File: src/rtl/serial_full_subtractor.sv
// Bit-serial subtractor: {bout, diff} = a - b - bin, one bit per cycle, LSB first.
// A single full-subtractor cell plus a borrow flop; start/busy/done handshake.
module serial_full_subtractor #(
    parameter int unsigned WIDTH = 8
) (
    input  logic             clk,
    input  logic             rst,
    input  logic             start,
    input  logic [WIDTH-1:0] a,
    input  logic [WIDTH-1:0] b,
    input  logic             bin,
    output logic             busy,
    output logic             done,
    output logic [WIDTH-1:0] diff,
    output logic             bout
);

    localparam int unsigned CW = $clog2(WIDTH) + 1;

    typedef enum logic [1:0] {
        IDLE = 2'd0,
        RUN  = 2'd1,
        DONE = 2'd2
    } state_t;

    state_t           state, state_n;
    logic [WIDTH-1:0] sa, sa_n;
    logic [WIDTH-1:0] sb, sb_n;
    logic [WIDTH-1:0] sd, sd_n;
    logic [CW-1:0]    cnt, cnt_n;
    logic             br, br_n;
    logic [WIDTH-1:0] diff_n;
    logic             bout_n;
    logic             busy_n;
    logic             done_n;
    logic             d;
    logic             x;
    logic             y;

    // State and datapath registers
    always_ff @(posedge clk) begin
        if (rst) begin
            state <= IDLE;
            sa    <= '0;
            sb    <= '0;
            sd    <= '0;
            cnt   <= '0;
            br    <= 1'b0;
            diff  <= '0;
            bout  <= 1'b0;
            busy  <= 1'b0;
            done  <= 1'b0;
        end else begin
            state <= state_n;
            sa    <= sa_n;
            sb    <= sb_n;
            sd    <= sd_n;
            cnt   <= cnt_n;
            br    <= br_n;
            diff  <= diff_n;
            bout  <= bout_n;
            busy  <= busy_n;
            done  <= done_n;
        end
    end

    // Next-state, serial cell and result capture
    always_comb begin
        state_n = state;
        sa_n    = sa;
        sb_n    = sb;
        sd_n    = sd;
        cnt_n   = cnt;
        br_n    = br;
        diff_n  = diff;
        bout_n  = bout;
        x       = sa[0];
        y       = sb[0];
        d       = 1'b0;

        case (state)
            IDLE: begin
                if (start) begin
                    sa_n    = a;
                    sb_n    = b;
                    br_n    = bin;
                    sd_n    = '0;
                    cnt_n   = '0;
                    state_n = RUN;
                end
            end
            RUN: begin
                d     = x ^ y ^ br;
                br_n  = (~x & y) | (~(x ^ y) & br);
                sd_n  = {d, sd[WIDTH-1:1]};
                sa_n  = sa >> 1;
                sb_n  = sb >> 1;
                cnt_n = cnt + CW'(1);
                // Last bit: publish the whole result at once, never partials
                if (cnt == CW'(WIDTH - 1)) begin
                    diff_n  = {d, sd[WIDTH-1:1]};
                    bout_n  = br_n;
                    state_n = DONE;
                end
            end
            DONE: begin
                state_n = IDLE;
            end
            default: begin
                state_n = IDLE;
            end
        endcase

        busy_n = (state_n != IDLE);
        done_n = (state_n == DONE);
    end

endmodule

File: config.mk
export PLATFORM = asap7
export DESIGN_NAME = serial_full_subtractor
export DESIGN_NICKNAME = d
export VERILOG_FILES = /design/src/rtl/serial_full_subtractor.sv
export SDC_FILE = /design/constraint.sdc
export NUM_CORES = 1
export LEC_CHECK = 0
export BUFFER_PORTS_ARGS = -buffer_cell BUFx2_ASAP7_75t_R
export CAP_MARGIN = 20
export CORE_ASPECT_RATIO = 1.5
export CORE_MARGIN = 1
export CORE_UTILIZATION = 45
export CORNER = BC
export DETAILED_ROUTE_END_ITERATION = 10
export PLACE_DENSITY = 0.69
export SLEW_MARGIN = 20
export SYNTH_ARGS = -nofsm -noshare
export SYNTH_HDL_FRONTEND = slang
export SYNTH_SLANG_ARGS = --single-unit
File: constraint.sdc
# times in ps, capacitances in fF
create_clock -name clk -period 180 [get_ports clk]
set_input_delay 36 -clock clk [delete_from_list [all_inputs] [get_ports clk]]
set_output_delay 36 -clock clk [all_outputs]
set_load 2 [all_outputs]
==> flow_summary.ini <==
[logic_synthesis]
synthAdderAreaFrac_pct = 0.768
synth_area_per_cell_um2 = 0.135
ys_seq_elements = 40
synth_fp_nets = 218
synth_area_um2 = 26.6
synth_comb_area_leader = compound AO/OA/AOI/OAI gates
yosys_warnings = 1
ys_seq_area_share_pct = 43.9
synth-simple-area-share_pct = 14.9
synth_compound_area_share_pct = 28.3
netlist_instances = 197
synth-async-reset-ratio_pct = 0
yosys.area_share.xor_xnor_pct = 0
synth.distinct_cells = 29
synth_ff_type = DFFHQNx1

[route]
wl_m3_um = 219
viasPerCell = 5.99
routed_wl_um = 433
vias = 1797
drc = 0
dr.first_iter.drc_count = 38
wl_m4_um = 34
wl_m2_um = 157
dr.pass1.iters = 4
wl_per_cell_um = 1.44
ant_nets = 0

[floorplan]
fp.dieArea_um2 = 94.4
rows = 34
die_h_um = 11.4
core_area_um2 = 57.0
ios = 31
fp.dieW_um = 8.28
start_util_pct = 46.6

[min_path]
min_path_type = in -> reg

[clocking]
postCtsSetupRepairBufs = 0
insertion_delay_ps = 40
root_buffer = BUFx2
cts_inserted_buffers = 5
cts_tree = done
clockBufferDepth = 2
cts.sinks = 40
clk_pin_slew_ps = 27
h-tree-depth = 2
cts_resized = 0
cts_hold_buf = 0

[global_route]
grt-busiest-layer = M2
grt_max_degree = 18
grt_pass1_vias = 1765
grt_util_m2_pct = 12.1
use_m4_pct = 2.57
grt_overflow = 0
grt_usage_pct = 5.99
grt_pass1_wl_um = 741
use_m3_pct = 11.9

[power_and_ir_drop]
ir_drop_uv = 4520
p_total_mw = 0.694
p_leak_nw = 18.2
powerDensity_mw_per_mm2 = 22000

[sta]
final_max_slew_viol_count = 0
layout_min_cycle_time_ps = 166
max_freq_ghz = 6.04
hold_violations = 0
skew_ps = 2.86
rsz0062_at_grt = false
worst_slew_pin_slew_ps = 55.7
slew_headroom_pct = 82.6
timing.final.crit_share_pct = 92.1
setup_viol = 0
final.setup.tns_ps = 0

[layout]
antenna_cells = 0
fin_util_pct = 55.3
nNetsFinal = 252
syn_to_final_growth_pct = 18.5
drive_gt1_share_pct = 37.9

[critical_path]
cp-start-kind = flop
cp.arrival_ps = 198
cp_cell_sequence = OR3x2, OR4x1, BUFx6f, NAND2x1, OA211x2
critical_path_class = reg -> reg
crit_slowest_cell = DFFHQNx1
critPathCaptureType = flop
cpPeakStageDelay_ps = 42
worstPathMaxFanout = 17
critPathRequiredTime_ps = 213

[placed_design]
port_buffers = 30
place.gp.congestion = 0.495
dpl.hpwl_um = 315

[status]
status = finished, final reports clean

[flow_run]
maxCapViolCount = 0
==> layer usage <==
metal | part of all wire [%] | vias up
M7 | 0 | -
M6 | 0 | 0
M5 | 4.6 | 0
M4 | 7.9 | 22
M3 | 51 | 80
M2 | 36 | 957
M1 | - | 738
==> power by group <==
part / total (mW) / switching [mW] / internal, mW
Clock: 0.238 / 0.112 / 0.126
Combinational: 0.0953 / 0.0507 / 0.0446
Sequential: 0.361 / 0.00984 / 0.352
==> final timing paths <==
check | to | depth (start not counted) | slack, ps | startpoint
min reg2reg | sa[3]$_SDFFE_PP0P_ | 1 | 43 | sa[3]$_SDFFE_PP0P_
max | diff[6]$_SDFFE_PP0P_ | 5 | 14 | cnt[1]$_SDFFE_PP0P_
max reg2reg | diff[6]$_SDFFE_PP0P_ | 5 | 14 | cnt[1]$_SDFFE_PP0P_
min | sa[0]$_SDFFE_PP0P_ | 3 | 14 | a[0]
==> synth_stat cells (6+ instances only) <==
cell | count | area share, %
NAND2x1 | 17 | 5.6
OA211x2 | 11 | 4.8
OAI22x1 | 6 | 3.3
AOI221x1 | 9 | 6.9
INVx1 | 38 | 6.3
BUFx2 | 13 | 3.6
DFFHQNx1 | 40 | 44
OA21x2 | 11 | 4.2
AO221x1 | 6 | 3.3
AND2x2 | 9 | 3.0
AO32x1 | 7 | 3.1
==> per-stage QoR <==
stage | area (um^2) | setup WS (ps) | std cells | hold WS [ps]
6_report | 31.5 | 14.3 | 300 | 13.8
5_1_grt | 31.5 | 9.85 | 300 | 12.4
3_5_place_dp | 30.6 | 13.5 | 292 | 42.0
2_1_floorplan | 26.6 | 5.48 | 197 | 40.4
3_3_place_gp | 30.6 | 14.9 | 292 | 42.0
4_1_cts | 31.5 | 14.6 | 300 | 13.4
==> cell families (layout without fill, tap and decap cells) <==
| family | Yosys count | after routing |
|---|---|---|
| compound gates | 57 | 57 |
| fa+ha+maj | 1 | 1 |
| buf+inv | 56 | 91 |
| flops | 40 | 40 |
| simple gates | 43 | 43 |
==> final cells by class <==
type	count	area, um^2
timing repair buffer	43	3.44
multi-input combinational	101	11.7
fill	311	25.5
clock buffer	8	0.948
inverter	40	1.81
sequential	40	11.7
tap	68	1.98
==> state kept, by name, summed over array words and instances, names as in the netlist <==
signal,count
sd,7
br,1
sb,8
diff,8
state,1
sa,8
busy,1
bout,1
done,1
cnt,4
==> critical path: cells and delay by family, from the launching register on <==
family	cells	cell delay, ps
flip-flops	1	42
buffers and inverters	1	21
AND/OR/NAND/NOR	3	74
AO/OA/AOI/OAI	1	20
==> cell usage in the layout (no fill, tap or decap), drive strengths merged <==
| master | synthesis | routed |
|---|---|---|
| AND2 | 9 | 9 |
| AND3 | 5 | 5 |
| AND4 | 2 | 2 |
| AO21 | 5 | 5 |
| AO221 | 6 | 6 |
| AO32 | 7 | 7 |
| AO33 | 1 | 1 |
| AOI221 | 9 | 9 |
| BUF | 16 | 51 |
| DFFHQN | 40 | 40 |
| FA | 1 | 1 |
| INV | 40 | 40 |
| NAND2 | 17 | 17 |
| NOR2 | 3 | 3 |
| NOR3 | 1 | 1 |
| OA21 | 11 | 11 |
| OA211 | 11 | 11 |
| OAI21 | 1 | 1 |
| OAI22 | 6 | 6 |
| OR2 | 1 | 1 |
| OR3 | 3 | 3 |
| OR4 | 2 | 2 |
Note: power is estimated with default switching activity, not from simulation.
